==> src/rtl/udp_axis_master.sv <==
// ---------------------------------------------------------------------------
// udp_axis_master
//
// Receive side of the UDP AXI-Stream link. Takes UDP datagrams from the UDP RX
// stack as a header handshake followed by an 8-bit payload stream. It filters
// on destination port and source IP, strips the leading 32-bit big-endian
// transfer ID, and repacks the remaining payload little-endian into a
// BYTE_COUNT-byte wide AXI-Stream for the application.
//
// Optional feature macro: UDP_AXIS_MASTER_SEQ_CHECK_EN
//   When defined, transfer IDs are checked for consecutive numbering. A
//   forwarded datagram whose ID is not last_id+1 gets app_tuser=1 on its final
//   beat. The first datagram after reset is never flagged.
//
// Ports
//   clk, reset_n            clock, asynchronous active-low reset
//   hdr_valid/hdr_ready     UDP RX header handshake
//   udp_dest_port           destination port of the offered datagram
//   ip_source_ip            IPv4 source address of the offered datagram
//   payload_t*              8-bit payload stream; tuser = bad frame
//   app_t*                  wide output stream (tdata/tkeep/tlast/tuser)
//   transfer_id             ID of the last accepted datagram
//   pkt_drop                one-cycle pulse per dropped datagram
// ---------------------------------------------------------------------------
module udp_axis_master #(
    parameter int          BYTE_COUNT = 4,
    parameter logic [15:0] UDP_PORT   = 16'd1234,
    parameter logic [31:0] SOURCE_IP  = {8'd192, 8'd168, 8'd1, 8'd1}
) (
    input  logic                      clk,
    input  logic                      reset_n,

    input  logic                      hdr_valid,
    output logic                      hdr_ready,
    input  logic [15:0]               udp_dest_port,
    input  logic [31:0]               ip_source_ip,

    input  logic [7:0]                payload_tdata,
    input  logic                      payload_tvalid,
    output logic                      payload_tready,
    input  logic                      payload_tlast,
    input  logic                      payload_tuser,

    output logic [8*BYTE_COUNT-1:0]   app_tdata,
    output logic [BYTE_COUNT-1:0]     app_tkeep,
    output logic                      app_tvalid,
    input  logic                      app_tready,
    output logic                      app_tlast,
    output logic                      app_tuser,

    output logic [31:0]               transfer_id,
    output logic                      pkt_drop
);

    localparam int CNT_W = (BYTE_COUNT > 1) ? $clog2(BYTE_COUNT) : 1;
    localparam logic [CNT_W-1:0] LAST_IDX = CNT_W'(BYTE_COUNT - 1);

    typedef enum logic [1:0] {IDLE, ID, DATA, DROP} state_t;

    state_t                  state;
    state_t                  state_nxt;

    // Holds hdr_ready low until the first clock after reset release.
    logic                    run;

    logic [1:0]              id_cnt;
    logic [23:0]             id_shadow;
    logic [31:0]             id_full;

    logic [CNT_W-1:0]        word_cnt;
    logic [8*BYTE_COUNT-1:0] word_buf;
    logic [8*BYTE_COUNT-1:0] word_nxt;
    logic [BYTE_COUNT-1:0]   keep_nxt;

    logic                    hdr_fire;
    logic                    in_fire;
    logic                    hdr_match;
    logic                    closes_word;
    logic                    out_free;
    logic                    seq_flag;

    assign hdr_fire    = hdr_valid & hdr_ready;
    assign in_fire     = payload_tvalid & payload_tready;
    assign hdr_match   = (udp_dest_port == UDP_PORT) &&
                         ((SOURCE_IP == 32'h0) || (ip_source_ip == SOURCE_IP));
    assign closes_word = payload_tlast || (word_cnt == LAST_IDX);
    assign out_free    = !app_tvalid || app_tready;
    assign id_full     = {id_shadow, payload_tdata};

    // -----------------------------------------------------------------------
    // FSM: state register
    // -----------------------------------------------------------------------
    always_ff @(posedge clk or negedge reset_n) begin
        if (!reset_n) begin
            state <= IDLE;
        end else begin
            state <= state_nxt;
        end
    end

    // -----------------------------------------------------------------------
    // FSM: next state
    // -----------------------------------------------------------------------
    always_comb begin
        state_nxt = state;
        case (state)
            IDLE: begin
                if (hdr_fire) state_nxt = hdr_match ? ID : DROP;
            end
            ID: begin
                // A tlast anywhere in the ID bytes (including the 4th) is a runt.
                if (in_fire) begin
                    if (payload_tlast)        state_nxt = IDLE;
                    else if (id_cnt == 2'd3)  state_nxt = DATA;
                end
            end
            DATA: begin
                if (in_fire && payload_tlast) state_nxt = IDLE;
            end
            DROP: begin
                if (in_fire && payload_tlast) state_nxt = IDLE;
            end
            default: state_nxt = IDLE;
        endcase
    end

    // -----------------------------------------------------------------------
    // FSM: outputs
    // -----------------------------------------------------------------------
    always_comb begin
        hdr_ready      = 1'b0;
        payload_tready = 1'b0;
        case (state)
            IDLE: hdr_ready      = run;
            ID:   payload_tready = 1'b1;
            // Only a word-closing byte needs room in the output register.
            DATA: payload_tready = !closes_word || out_free;
            DROP: payload_tready = 1'b1;
            default: ;
        endcase
    end

    // Word under assembly with the incoming byte merged into its lane.
    always_comb begin
        word_nxt = word_buf;
        word_nxt[8*int'(word_cnt) +: 8] = payload_tdata;
        keep_nxt = '0;
        for (int k = 0; k < BYTE_COUNT; k++) begin
            keep_nxt[k] = (k <= int'(word_cnt));
        end
    end

`ifdef UDP_AXIS_MASTER_SEQ_CHECK_EN
    logic [31:0] exp_id;
    logic        have_id;
    logic        seq_err;

    always_ff @(posedge clk or negedge reset_n) begin
        if (!reset_n) begin
            exp_id  <= 32'h0;
            have_id <= 1'b0;
            seq_err <= 1'b0;
        end else if (state == ID && in_fire && !payload_tlast && id_cnt == 2'd3) begin
            // Resync to whatever arrived so one gap flags only one datagram.
            seq_err <= have_id && (id_full != exp_id);
            exp_id  <= id_full + 32'd1;
            have_id <= 1'b1;
        end
    end

    assign seq_flag = seq_err;
`else
    assign seq_flag = 1'b0;
`endif

    // -----------------------------------------------------------------------
    // ID capture, word packing and output register
    // -----------------------------------------------------------------------
    always_ff @(posedge clk or negedge reset_n) begin
        if (!reset_n) begin
            run         <= 1'b0;
            id_cnt      <= 2'd0;
            id_shadow   <= 24'h0;
            transfer_id <= 32'h0;
            pkt_drop    <= 1'b0;
            word_cnt    <= '0;
            word_buf    <= '0;
            app_tdata   <= '0;
            app_tkeep   <= '0;
            app_tvalid  <= 1'b0;
            app_tlast   <= 1'b0;
            app_tuser   <= 1'b0;
        end else begin
            run      <= 1'b1;
            pkt_drop <= 1'b0;

            if (app_tvalid && app_tready) begin
                app_tvalid <= 1'b0;
            end

            if (hdr_fire) begin
                id_cnt   <= 2'd0;
                word_cnt <= '0;
                word_buf <= '0;
            end

            if (in_fire) begin
                case (state)
                    ID: begin
                        id_shadow <= id_full[23:0];
                        id_cnt    <= id_cnt + 2'd1;
                        if (payload_tlast) begin
                            pkt_drop <= 1'b1;
                        end else if (id_cnt == 2'd3) begin
                            transfer_id <= id_full;
                        end
                    end
                    DATA: begin
                        if (closes_word) begin
                            app_tdata  <= word_nxt;
                            app_tkeep  <= keep_nxt;
                            app_tvalid <= 1'b1;
                            app_tlast  <= payload_tlast;
                            app_tuser  <= payload_tlast & (payload_tuser | seq_flag);
                            word_buf   <= '0;
                            word_cnt   <= '0;
                        end else begin
                            word_buf <= word_nxt;
                            word_cnt <= word_cnt + CNT_W'(1);
                        end
                    end
                    DROP: begin
                        if (payload_tlast) pkt_drop <= 1'b1;
                    end
                    default: ;
                endcase
            end
        end
    end

endmodule

==> config.mk <==
export PLATFORM = ihp-sg13g2
export DESIGN_NAME = udp_axis_master
export DESIGN_NICKNAME = d
export VERILOG_FILES = /design/src/rtl/udp_axis_master.sv
export SDC_FILE = /design/constraint.sdc
export NUM_CORES = 1
export LEC_CHECK = 0
export BUFFER_PORTS_ARGS = -buffer_cell sg13g2_buf_2
export CORE_MARGIN = 20
export CORE_UTILIZATION = 40
export DETAILED_ROUTE_END_ITERATION = 12
export GPL_TIMING_DRIVEN = 0
export PLACE_DENSITY_LB_ADDON = 0.2
export SYNTH_ARGS = -nofsm -noshare
export SYNTH_HDL_FRONTEND = slang
export SYNTH_SLANG_ARGS = --single-unit
==> constraint.sdc <==
create_clock -name clk -period 2.6 [get_ports clk]
set_input_delay 0.13 -clock clk [delete_from_list [all_inputs] [get_ports clk]]
set_output_delay 0.13 -clock clk [all_outputs]
set_load 0.02 [all_outputs]
Word-level counts from Yosys, hierarchy flattened
Cells that the tools add are included.
{ "word_totals": {"register_bits": 135, "input_bits": 63, "output_inout_bits": 74, "wordCells": 79} }
{ "op_classes": {"addsub": 3, "n_lt_le_gt_ge": 3, "n_eq_ne": 11, "shifts": 2, "n_mux": 28, "bitwise_logic": 4, "n_reduce_logical": 15} }
{ "op_table": {"columns": ["cell", "count"], "rows": [
  ["$mux W32", 4],
  ["$neg A5 Y33", 1],
  ["$shift A8 B33 Y32 const A", 1],
  ["$shiftx A8 B33 Y32", 1],
  ["$bwmux W32", 1],
  ["$eq A32 B32 Y1 const B", 1],
  ["$mux W2", 13],
  ["$eq A16 B11 Y1 const B", 1],
  ["$eq A2 B2 Y1 const B", 4],
  ["$mux W1", 8],
  ["$reduce_and A4 Y1", 2],
  ["$pmux W2 S3", 1],
  ["$add A2 B1 Y2 const B", 2],
  ["$le A2 B2 Y1 const A", 2],
  ["$ne A2 B2 Y1 const B", 2],
  ["$reduce_or A2 Y1", 2],
  ["$and A1 B1 Y1", 3],
  ["$logic_and A1 B1 Y1", 3],
  ["$logic_or A1 B1 Y1", 3],
  ["$ne A3 B3 Y1 const B", 1],
  ["$reduce_and A3 Y1", 1],
  ["$eq A2 B1 Y1 const B", 1],
  ["$le A1 B2 Y1 const A", 1],
  ["$logic_not A1 Y1", 2],
  ["other kinds (5)", 5]
]} }

Logic depth before layout (Yosys ltp)
Gate-level depths: netlist of the first run.
{ "logic_depth": {"ltp_word": 9, "depth_mapped": 8, "mapped_depth_nobuf": 4} }

Least setup slack after synthesis of the first run
Ideal clock, no wire load.
{ "synth_timing": {"path_kind": "flip-flop to flip-flop", "from": "reg state[0]", "to": "reg transfer_id[0]", "setup_ns": 0.122, "arrival_time_ns": 0.992, "required_time_ns": 2.478, "slack_ns": 1.486, "stages_incl_launch_ff": 7, "n_path_buf": 2, "synth_period_minus_slack_ns": 1.114, "path_cell_list": "dfrbpq_1 -> nand2_2 -> or2_1 -> buf_4 -> nor3_2 -> buf_8 -> mux2_1"} }
{ "synth_between": {"elab_chain_cells": 5, "elab_cells_between_ends": 7, "classes_between": "eq/ne (3); mux (1); bitwise (1); reduce/logical (2)"} }
{ "synth_lines": {"columns": ["item", "line", "text"], "rows": [
  ["start: declaration", "60", "state_t state;"],
  ["start signal: assignment", "97", "state <= state_nxt;"],
  ["$eq A2 B2 Y1 or $eq A2 B1 Y1 (tied branches)", "133, 208", null],
  ["$reduce_or A2 Y1 (no line)", null, null],
  ["$pmux W1 S2", "133", "case (state)"],
  ["$and A1 B1 Y1", "83", "assign in_fire = payload_tvalid & payload_tready;"],
  ["$reduce_and A4 Y1 (no line) (*)", null, null],
  ["end signal: assignment", "215", "transfer_id <= id_full;"],
  ["end: declaration", "51", "output logic [31:0] transfer_id,"]
]} }
Every way passes the cells marked *; elsewhere a longest branch is shown, timed or not.
A chain may end at the register's enable or synchronous reset.

Worst setup path after layout of the first run
{ "layout_timing": {"from": "reg word_cnt[0]", "to": "reg app_tdata[23]"} }
{ "layout_between": {"elab_chain_cells": 7, "elab_cells_between_ends": 11, "classes_between": "add/sub (1); eq/ne (1); shift (2); mux (2); bitwise (1); reduce/logical (4)"} }
{ "layout_lines": {"columns": ["item", "line", "text"], "rows": [
  ["start: declaration", "70", "logic [CNT_W-1:0] word_cnt;"],
  ["start signal: assignment", "229", "word_cnt <= word_cnt + CNT_W'(1);"],
  ["parallel branches: the longest is 7 deep, another holds $neg A5 Y33", null, null],
  ["end signal: assignment", "220", "app_tdata <= word_nxt;"],
  ["end: declaration", "44", "output logic [8*BYTE_COUNT-1:0] app_tdata,"]
]} }
Several ways; the timed one is not identified.

==> flow_metrics.env, run 1 <==
export IMPL_numPortBuffers=128
export IMPL_wl_metal2_um=14190
export IMPL_antenna_found_initial=0
export IMPL_outcome="finished with violations"
export IMPL_r2r_setup_slack_ns=0.74
export IMPL_critical_path_startpoint="word_cnt[0]$_DFF_PN0_"
export IMPL_vias=4662
export IMPL_min_to="pkt_drop$_DFF_PN0_"
export IMPL_final_cell_mix="buf_2 (137), dfrbpq_1 (135), mux2_1 (97), buf_1 (75), nor2_1 (49)"
export IMPL_vdd_drop_max_mv=11.24
export IMPL_worstPathArrival_ns=2.11
export IMPL_netlist_instances=517
export IMPL_holdCritPathClass="in -> reg"
export IMPL_globalRouteOverflowTotal=0
export IMPL_hp_start="payload_tlast"
export IMPL_setup_worst_path_end_class="flip-flop"
export IMPL_start_util_pct=41.13
export IMPL_synth_cell_types=30
export IMPL_drv_fanout=1
export IMPL_maxSlewViolCount=0
export IMPL_rsz0062_at_grt="false"
export IMPL_taps=0
export IMPL_grt_max_degree=17
export IMPL_clockBufferDepth=3
export IMPL_max_slew_worst_pin_slew_ns=0.3372
export IMPL_post_route_drc_count=0
export IMPL_cts_made_buffers=49
export IMPL_ctsHoldBuffers=9
export IMPL_worstPathMaxFanout=8
export IMPL_ys_flop_type="dfrbpq_1"
export IMPL_grt_use_total_pct=7.869
export IMPL_htree_num_levels=5
export IMPL_core_area_um2=27070
export IMPL_die_h_um=206.8
export IMPL_cp_slowest_cell="buf_1"
export IMPL_synth_area_um2=11130
export IMPL_die_w_um=206.8
export IMPL_grt_pass1_vias=4964
export IMPL_path_cells="buf_8, buf_1, nand2_1, buf_4, buf_1, a221oi_1, buf_2, buf_8, buf_1, nand3_1, nor2b_1"
export IMPL_yosysTopAreaCell="dfrbpq_1"
export IMPL_fillers=1446
export IMPL_min_path_cells=3
export IMPL_ant_nets=0
export IMPL_cts_setup_buffers=0
export IMPL_max_slew_margin_rel_pct=86.55
export IMPL_drt_initial_drc_count=177
export IMPL_power_density_nw_per_um2=578.1
export IMPL_critical_path_class="reg -> reg"
export IMPL_routed_top_layer="Metal4"
export IMPL_final_common_cell="buf_2"
export IMPL_synthTopCellsByArea="dfrbpq_1 (59%), mux2_1 (16%), a21oi_1 (3.5%)"
export IMPL_hold_violations=0
export IMPL_reg2reg_depth=11
export IMPL_gp_congestion=0.4837
export IMPL_cts_root_buf="buf_8"
export IMPL_finalCritPeriodShare_pct=71.70
export IMPL_syn_nets=580
export IMPL_wirelength_um=24700
export IMPL_viasPerCell=6.086
export IMPL_reg2reg_from="word_cnt[0]$_DFF_PN0_"
export IMPL_cts_sinks=135
export IMPL_crit_path_start_kind="flip-flop"
export IMPL_cp_required_ns=2.85
export IMPL_dp_cells=701
export IMPL_synth_seq_cells=135
export IMPL_finalSetupViolCount=0
export IMPL_first_pass_iters=4
export IMPL_wl_metal4_um=633
export IMPL_cpMostUsedCell="buf_1"
export IMPL_dpl_hpwl_um=18990
export IMPL_core_rowCount=43
export IMPL_ioPinCount=137
export IMPL_instances_no_fill=766
export IMPL_violations="fanout limit"
export IMPL_area_delta_synth_final_pct=29.25
export IMPL_clk_latency_ns=0.37
export IMPL_die_area_um2=42780
export IMPL_syn_area_per_cell_um2=21.54
export IMPL_finClkSkew_ns=0.007270
export IMPL_fin_nets=824
export IMPL_clkTransAtPathRegs_ns=0.03
export IMPL_synth_top_area_share_pct=59.40
export IMPL_route_metal3_wl_um=9883
export IMPL_yosysWarnings=1
export IMPL_fmax_mhz=536.4
export IMPL_grt_pass1_wl_um=37280
export IMPL_seqCellArea_um2=6613
export IMPL_layout_drive_gt1_share_pct=26.63
export IMPL_rr_endpoint="app_tdata[23]$_DFFE_PN0P_"
export IMPL_crit_path_max_incr_delay_ns=0.22
export IMPL_yosysSeqAreaShare_pct=59.40
export IMPL_period_minus_slack_ns=1.864
export IMPL_wl_per_cell_um=32.25
export IMPL_ctsResizeCount=0
export IMPL_leakage_nw=906.7
export IMPL_multi_input_area_um2=3906
export IMPL_antennaDiodeCount=0
export IMPL_fin_setup_tns_ns=0
export IMPL_drv_cap=0
export IMPL_cts_tree="built"
## cell type report
type,count,share of cell area (%)
inverters,19,0.7186
plain buffers,42,3.505
tie cells,1,0.05043
repair buffers,193,11.91
multi-input cells,320,27.14
clock inverters,7,0.2648
clock buffers,49,10.45
flip-flops and latches,135,45.95
## cell families after synthesis
kind of cell / count (synthesis) / synth area share, %
other cells: 1 / 0.06518
mux: 97 / 15.81
buf+inv: 61 / 5.459
compound gates: 105 / 10.10
simple gates: 118 / 9.175
flops: 135 / 59.40
## through the flow
step                utilization, %  hold WS (ns)  instance area, um^2  worst slack, ns  power, W
finish                       53.16       0.04950                14390           0.7359  0.008320
global route                 53.16       0.05105                14390           0.6064  0.008664
CTS                          53.16       0.03309                14390           0.7032  0.008377
detailed placement           46.92        0.2575                12700           0.7156  0.005766
global placement             45.42        0.2550                12300           0.5659  0.005650
floorplan                        -        0.2265                11140            1.486  0.005078
## worst max-delay path by stage
stage                                   to  slack [ns]  depth (start not counted)
2_1_floorplan   transfer_id[0]$_DFFE_PN0P_        1.49                          6
3_3_place_gp   transfer_id[27]$_DFFE_PN0P_        0.57                          1
3_5_place_dp     app_tdata[23]$_DFFE_PN0P_        0.72                         11
4_1_cts          app_tdata[23]$_DFFE_PN0P_        0.70                         11
5_1_grt          app_tdata[23]$_DFFE_PN0P_        0.61                         11
6_report         app_tdata[23]$_DFFE_PN0P_        0.74                         11
## worst max-delay path, delay by kind of cell (launching register included)
kind / cells / cell delay (ns)
DFF: 1 / 0.18
buffers and inverters: 7 / 1.04
and+or+nand+nor: 3 / 0.33
AOI/OAI and AO/OA: 1 / 0.21
## sequential cells by signal, indices dropped and copies added (netlist names)
| signal | flops |
|---|---|
| word_cnt | 2 |
| app_tuser | 1 |
| app_tvalid | 1 |
| id_cnt | 2 |
| app_tkeep | 4 |
| run | 1 |
| app_tdata | 32 |
| pkt_drop | 1 |
| app_tlast | 1 |
| state | 2 |
| transfer_id | 32 |
| id_shadow | 24 |
| word_buf | 32 |
## synth_stat cells, types with 8 or more instances
cell	count
a22oi_1	25
buf_8	9
nor2_1	49
buf_2	9
a21oi_1	43
buf_1	19
mux2_1	97
nand2_1	9
nor2b_1	8
inv_1	19
dfrbpq_1	135
a21o_1	29
and2_1	21
## layer usage
metal / up-vias / GRT usage (%)
Metal1: 2422 / -
Metal2: 2147 / 20.97
Metal3: 93 / 11.35
Metal4: 0 / 0.3043
Metal5: - / 0
## power by group
group | switching [W] | internal (W)
clock network | 0.000753 | 0.00183
registers | 0.000250 | 0.00370
logic | 0.000914 | 0.000869
total | 0.00192 | 0.00640
(Power assumes the default switching activity.)
==> run 2, diff against run 1 <==
==> constraint.sdc (replaced) <==
create_clock -name clk -period 1.8 [get_ports clk]
set_input_delay 0.09 -clock clk [delete_from_list [all_inputs] [get_ports clk]]
set_output_delay 0.09 -clock clk [all_outputs]
set_load 0.02 [all_outputs]
==> run 2 against run 1 <==
Against the previous run: the run still ends with fanout limit unresolved; critical path depth unchanged; worst setup slack got worse by 0.62 ns; largest power group unchanged; critical endpoint unchanged; sequential share of layout area shrank 0.075 points; largest cell class unchanged; fmax grew 11%; highest routed layer is now Metal5; via count grew 0.64%.
==> flow_metrics.env, run 2 (synthesized netlist as in run 1, its figures left out) <==
export IMPL_finalSetupViolCount=0
export IMPL_outcome="finished with violations"
export IMPL_clkTransAtPathRegs_ns=0.02
export IMPL_path_cells="buf_8, buf_2, nand2_1, buf_4, buf_1, a221oi_1, buf_2, buf_8, buf_2, nand3_1, nor2b_1"
export IMPL_cp_slowest_cell="a221oi_1"
export IMPL_layout_drive_gt1_share_pct=27.12
export IMPL_max_slew_worst_pin_slew_ns=0.3411
export IMPL_cts_setup_buffers=0
export IMPL_cts_tree="built"
export IMPL_total_power_w=0.01203
export IMPL_die_h_um=206.8
export IMPL_reg_top3="app_tdata (32), transfer_id (32), word_buf (32)"
export IMPL_rsz0062_at_grt="false"
export IMPL_clkPwrFrac_pct=31.0
export IMPL_cts_made_buffers=49
export IMPL_wl_metal2_um=14160
export IMPL_p_comb_share_pct=21.5
export IMPL_area_delta_synth_final_pct=29.46
export IMPL_dp_cells=701
export IMPL_numPortBuffers=128
export IMPL_antenna_found_initial=0
export IMPL_grt_use_total_pct=7.869
export IMPL_crit_path_start_kind="flip-flop"
export IMPL_gp_congestion=0.4837
export IMPL_cp_required_ns=2.05
export IMPL_globalRouteOverflowTotal=0
export IMPL_setup_worst_path_end_class="flip-flop"
export IMPL_max_slew_margin_rel_pct=86.39
export IMPL_hold_violations=0
export IMPL_final_cell_mix="buf_2 (141), dfrbpq_1 (135), mux2_1 (97), buf_1 (71), nor2_1 (49)"
export IMPL_pwr_share_seq_pct=47.5
export IMPL_period_minus_slack_ns=1.682
export IMPL_finClkSkew_ns=0.007469
export IMPL_power_density_nw_per_um2=834.7
export IMPL_fin_nets=825
export IMPL_die_w_um=206.8
export IMPL_worstPathMaxFanout=8
export IMPL_instances_no_fill=767
export IMPL_clockBufferDepth=3
export IMPL_antennaDiodeCount=0
export IMPL_drv_cap=0
export IMPL_drv_fanout=1
export IMPL_ioPinCount=137
export IMPL_vias=4692
export IMPL_grt_pass1_wl_um=37280
export IMPL_taps=0
export IMPL_viasPerCell=6.117
export IMPL_worstPathArrival_ns=1.93
export IMPL_wirelength_um=24750
export IMPL_dpl_hpwl_um=18990
export IMPL_drt_initial_drc_count=228
export IMPL_leakage_nw=905.9
export IMPL_cpMostUsedCell="buf_2"
export IMPL_grt_max_degree=17
export IMPL_clk_latency_ns=0.37
export IMPL_core_area_um2=27070
export IMPL_cts_root_buf="buf_8"
export IMPL_violations="fanout limit"
export IMPL_crit_path_max_incr_delay_ns=0.21
export IMPL_ant_nets=0
export IMPL_swShare_pct=23.08
export IMPL_wl_per_cell_um=32.27
export IMPL_cts_sinks=135
export IMPL_holdCritPathClass="in -> reg"
export IMPL_timing_hold_ws_ns=0.01392
export IMPL_grt_pass1_vias=4965
export IMPL_critical_path_class="reg -> reg"
export IMPL_route_metal3_wl_um=9896
export IMPL_post_route_drc_count=0
export IMPL_start_util_pct=41.13
export IMPL_htree_num_levels=5
export IMPL_core_rowCount=43
export IMPL_intPower_w=0.009254
export IMPL_vdd_drop_max_mv=16.28
export IMPL_final_common_cell="buf_2"
export IMPL_die_area_um2=42780
export IMPL_post_route_util_pct=53.25
export IMPL_wl_metal4_um=676
export IMPL_first_pass_iters=4
export IMPL_fillers=1444
export IMPL_power_switching_w=0.002777
export IMPL_finalCritPeriodShare_pct=93.43
export IMPL_maxSlewViolCount=0
export IMPL_fmax_mhz=594.6
[run 2: cell types whose count changed in the layout (fill, tap and decap cells not counted)]
cell	delta
buf_1	-4
dlygate4sd3_1	+1
buf_2	+4
[run 2: stage by stage]
step | worst slack (ns) | cell area (um^2) | TNS (ns)
after floorplan | 0.6857 | 11140 | 0
after global placement | -0.1941 | 12300 | -17.44
after detailed placement | -0.08444 | 12700 | -0.8010
after CTS | 0.07014 | 14410 | 0
after global routing | 0.01267 | 14420 | 0
final | 0.1183 | 14420 | 0
[run 2: layer usage]
metal	track usage, %	vias up	part of all wire (%)
Metal1	-	2423	-
Metal2	20.97	2170	57
Metal3	11.35	96	40
Metal4	0.3043	3	2.7
Metal5	0	-	0.089
[run 2: area by class of cell]
type	count	area (um^2)	share of cell area, %
timing repair buffer	194	1738	12.06
clock inverter	7	38.10	0.2643
buffer	42	504.4	3.499
sequential	135	6613	45.88
clock buffer	49	1504	10.43
inverter	19	103.4	0.7174
tie	1	7.258	0.05035
multi-input combinational	320	3906	27.10
[run 2: what timing repair did]
action,in CTS,in global routing
endpoints found under the setup margin,19,4
hold endpoints to repair,11,0
resized for setup,3,1
pin swaps,0,0
hold buffers,10,0
cloned,0,0
[run 2: final timing paths]
| path | startpoint | end | slack, ns | depth (start not counted) |
|---|---|---|---|---|
| worst max-delay path | word_cnt[0]$_DFF_PN0_ | app_tdata[23]$_DFFE_PN0P_ | 0.12 | 11 |
| worst min-delay path | payload_tlast | state[1]$_DFFE_PN0P_ | 0.01 | 3 |
| worst max register to register | word_cnt[0]$_DFF_PN0_ | app_tdata[23]$_DFFE_PN0P_ | 0.12 | 11 |
| worst min register to register | word_buf[30]$_DFF_PN0_ | word_buf[30]$_DFF_PN0_ | 0.27 | 2 |
| max in group asynchronous | reset_n | transfer_id[22]$_DFFE_PN0P_ | 1.04 | 5 |
| min in group asynchronous | reset_n | word_buf[31]$_DFF_PN0_ | 0.06 | 2 |
[run 2: power by group through the flow]
stage | combinational, W | clock, W | sequential [W]
floorplan | 0.00143 | 0 | 0.00590
global placement | 0.00244 | 0 | 0.00572
detailed placement | 0.00258 | 0 | 0.00575
CTS | 0.00263 | 0.00376 | 0.00572
global route | 0.00282 | 0.00391 | 0.00579
finish | 0.00259 | 0.00374 | 0.00571
[run 2: critical path, delay by kind of cell, from the launching register on]
kind	cells	cell delay [ns]
AO/OA/AOI/OAI	1	0.21
AND/OR/NAND/NOR	3	0.28
flip-flops	1	0.18
buffers and inverters	7	0.90
==> run 3, diff against run 2 <==
--- a/config.mk
+++ b/config.mk
@@ -5,6 +5,7 @@
 export SDC_FILE = /design/constraint.sdc
 export NUM_CORES = 1
 export LEC_CHECK = 0
+export ABC_AREA = 1
 export BUFFER_PORTS_ARGS = -buffer_cell sg13g2_buf_2
 export CORE_MARGIN = 20
 export CORE_UTILIZATION = 40
@@ -14,3 +15,4 @@
 export SYNTH_ARGS = -nofsm -noshare
 export SYNTH_HDL_FRONTEND = slang
 export SYNTH_SLANG_ARGS = --single-unit
+export TNS_END_PERCENT = 10
==> run 3 against run 2 <==
Against the previous run: the run still ends with fanout limit unresolved; via count up 15%; design area down 0.15%; largest power group unchanged; sequential power down 2%; synthesized area down 0.49%; register-to-register slack better by 0.02 ns; worst setup slack better by 0.019 ns.
==> flow_metrics.env, run 3 <==
export IMPL_cts_tree="built"
export IMPL_synth_most_common_cell="nand2_1"
export IMPL_holdCritPathClass="in -> reg"
export IMPL_rr_endpoint="app_tdata[22]$_DFFE_PN0P_"
export IMPL_clkTransAtPathRegs_ns=0.03
export IMPL_fmax_mhz=601.4
export IMPL_die_w_um=206.4
export IMPL_layout_drive_gt1_share_pct=26.00
export IMPL_intPower_w=0.008867
export IMPL_wl_per_cell_um=28.33
export IMPL_viasPerCell=5.804
export IMPL_instances_no_fill=927
export IMPL_dp_cells=866
export IMPL_post_route_drc_count=0
export IMPL_period_minus_slack_ns=1.663
export IMPL_r2r_setup_slack_ns=0.14
export IMPL_worstPathMaxFanout=8
export IMPL_cts_made_buffers=49
export IMPL_dpl_hpwl_um=20150
export IMPL_vias=5380
export IMPL_htree_num_levels=5
export IMPL_reg2reg_from="word_cnt[1]$_DFF_PN0_"
export IMPL_antenna_found_initial=0
export IMPL_worstPathArrival_ns=1.91
export IMPL_yosysTopAreaCell="dfrbpq_1"
export IMPL_cts_sinks=135
export IMPL_pwr_share_seq_pct=48.0
export IMPL_yosysWarnings=1
export IMPL_synth_xor_area_share_pct=0
export IMPL_cp_required_ns=2.05
export IMPL_gp_congestion=0.5029
export IMPL_reg2reg_depth=17
export IMPL_wl_metal4_um=756
export IMPL_synth_compound_area_share_pct=7.008
export IMPL_setup_worst_path_end_class="flip-flop"
export IMPL_p_comb_share_pct=20.0
export IMPL_synth_cell_types=25
export IMPL_fin_setup_tns_ns=0
export IMPL_fillers=1543
export IMPL_ioPinCount=137
export IMPL_ys_flop_type="dfrbpq_1"
export IMPL_synth_seq_cells=135
export IMPL_drv_cap=0
export IMPL_finalCritPeriodShare_pct=92.38
export IMPL_synthTopCellsByArea="dfrbpq_1 (60%), nand2_1 (16%), o21ai_1 (4.7%)"
export IMPL_final_common_cell="nand2_1"
export IMPL_synth_area_um2=11080
export IMPL_leakage_nw=879.8
export IMPL_max_slew_worst_pin_slew_ns=0.2617
export IMPL_synthMuxAreaShare_pct=1.310
export IMPL_clockBufferDepth=3
export IMPL_violations="fanout limit"
export IMPL_drv_fanout=1
export IMPL_wl_metal2_um=14870
export IMPL_routed_top_layer="Metal4"
export IMPL_ant_nets=0
export IMPL_maxSlewViolCount=0
export IMPL_globalRouteOverflowTotal=0
export IMPL_synth_comb_area_leader="simple AND/OR/NAND/NOR gates"
export IMPL_rsz0062_at_grt="false"
export IMPL_finalSetupViolCount=0
export IMPL_yosysSeqAreaShare_pct=59.69
export IMPL_die_area_um2=42620
export IMPL_first_pass_iters=4
export IMPL_synth_top_area_share_pct=59.69
export IMPL_critical_path_class="reg -> reg"
export IMPL_core_rowCount=43
export IMPL_crit_end="app_tdata[22]$_DFFE_PN0P_"
export IMPL_clkPwrFrac_pct=32.0
export IMPL_clk_latency_ns=0.37
export IMPL_taps=0
export IMPL_power_density_nw_per_um2=812.3
export IMPL_antennaDiodeCount=0
export IMPL_die_h_um=206.4
export IMPL_wirelength_um=26260
export IMPL_grt_pass1_wl_um=40150
export IMPL_finClkSkew_ns=0.007106
export IMPL_vdd_drop_max_mv=15.04
export IMPL_drt_initial_drc_count=254
export IMPL_fin_nets=985
export IMPL_grt_max_degree=17
export IMPL_grt_use_total_pct=8.379
export IMPL_yosys_top_cells_count="nand2_1 (240), dfrbpq_1 (135), o21ai_1 (57), nor2_1 (52), nand3_1 (39)"
export IMPL_start_util_pct=41.05
export IMPL_max_slew_margin_rel_pct=89.56
export IMPL_route_metal3_wl_um=10640
export IMPL_power_switching_w=0.002824
export IMPL_critical_path_startpoint="word_cnt[1]$_DFF_PN0_"
export IMPL_syn_area_per_cell_um2=16.49
export IMPL_syn_nets=735
export IMPL_numPortBuffers=136
export IMPL_grt_pass1_vias=5492
export IMPL_core_area_um2=26990
export IMPL_final_cell_mix="nand2_1 (240), buf_2 (154), dfrbpq_1 (135), buf_1 (64), o21ai_1 (57)"
export IMPL_cts_setup_buffers=0
export IMPL_outcome="finished with violations"
export IMPL_reg_top3="app_tdata (32), transfer_id (32), word_buf (32)"
export IMPL_area_delta_synth_final_pct=29.90
export IMPL_hold_violations=0
export IMPL_crit_path_start_kind="flip-flop"
export IMPL_cts_root_buf="buf_8"
export IMPL_netlist_instances=672
export IMPL_swShare_pct=24.16
export IMPL_synth_simple_area_share_pct=25.82
[run 3: area by class of cell]
cell class | instances | area (um^2) | share of cell area, %
flip-flops and latches | 135 | 6613 | 45.95
multi-input cells | 461 | 3790 | 26.33
repair buffers | 199 | 1764 | 12.25
clock buffers | 49 | 1504 | 10.45
plain buffers | 40 | 484.4 | 3.366
inverters | 35 | 192.3 | 1.336
clock inverters | 7 | 38.10 | 0.2647
tie cells | 1 | 7.258 | 0.05042
[run 3: what timing repair did]
action                                  in CTS  in global routing
resized for setup                            6                  4
gates cloned                                 0                  0
hold endpoints to repair                     4                  0
endpoints found under the setup margin      16                 28
hold buffers                                 5                  0
[run 3: metal layers]
| layer | up-vias | GRT usage, % |
|---|---|---|
| Metal5 | - | 0 |
| Metal3 | 120 | 12.17 |
| Metal2 | 2490 | 22.55 |
| Metal1 | 2770 | - |
| Metal4 | 0 | 0 |
[run 3: metrics by stage]
step	setup WS (ns)	area [um^2]	utilization, %	power [W]	hold slack (ns)
floorplan	0.6378	11080	-	0.007026	0.1870
global placement	-0.1965	12310	45.62	0.007793	0.2725
detailed placement	-0.2148	12740	47.18	0.007953	0.2744
CTS	0.04555	14380	53.25	0.01174	0.05102
global route	0.01645	14390	53.32	0.01220	0.07163
finish	0.1372	14390	53.32	0.01169	0.07681
[run 3: critical path: stages, from the launching register on]
cell and delay (ns):
dfrbpq_1 0.17, buf_4 0.09, nand2_2 0.04, buf_8 0.07, buf_4 0.11, nand2_2 0.07, a21oi_2 0.09, nand2_2 0.06
nor2b_2 0.06, buf_8 0.08, buf_2 0.12, nand2_2 0.08, buf_8 0.09, buf_2 0.12, buf_8 0.10, buf_4 0.11
nand2_2 0.04, nand2_1 0.05
[run 3: cell families after synthesis]
| group | count (synthesis) |
|---|---|
| AO/OA/AOI/OAI | 85 |
| other | 1 |
| multiplexers | 8 |
| buffers and inverters | 75 |
| AND/OR/NAND/NOR | 368 |
| flip-flops | 135 |
[run 3: power by group through the flow]
stage | Clock [W] | Combinational (W) | Sequential [W]
final | 0.00374 | 0.00234 | 0.00562
after global routing | 0.00392 | 0.00260 | 0.00568
after CTS | 0.00377 | 0.00235 | 0.00562
after detailed placement | 0 | 0.00231 | 0.00565
after global placement | 0 | 0.00216 | 0.00563
after floorplan | 0 | 0.00123 | 0.00580
[run 3: worst min-delay path by stage]
| stage | startpoint | endpoint | slack (ns) | depth (start not counted) |
|---|---|---|---|---|
| after CTS | payload_tdata[6] | transfer_id[6]$_DFFE_PN0P_ | 0.05 | 3 |
| final | payload_tdata[1] | id_shadow[1]$_DFFE_PN0P_ | 0.08 | 3 |
| after global routing | payload_tdata[6] | transfer_id[6]$_DFFE_PN0P_ | 0.07 | 3 |
| after floorplan | reset_n | app_tdata[0]$_DFFE_PN0P_ | 0.19 | 0 |
| after global placement | app_tkeep[0]$_DFFE_PN0P_ | app_tkeep[0]$_DFFE_PN0P_ | 0.27 | 1 |
| after detailed placement | app_tkeep[0]$_DFFE_PN0P_ | app_tkeep[0]$_DFFE_PN0P_ | 0.27 | 1 |
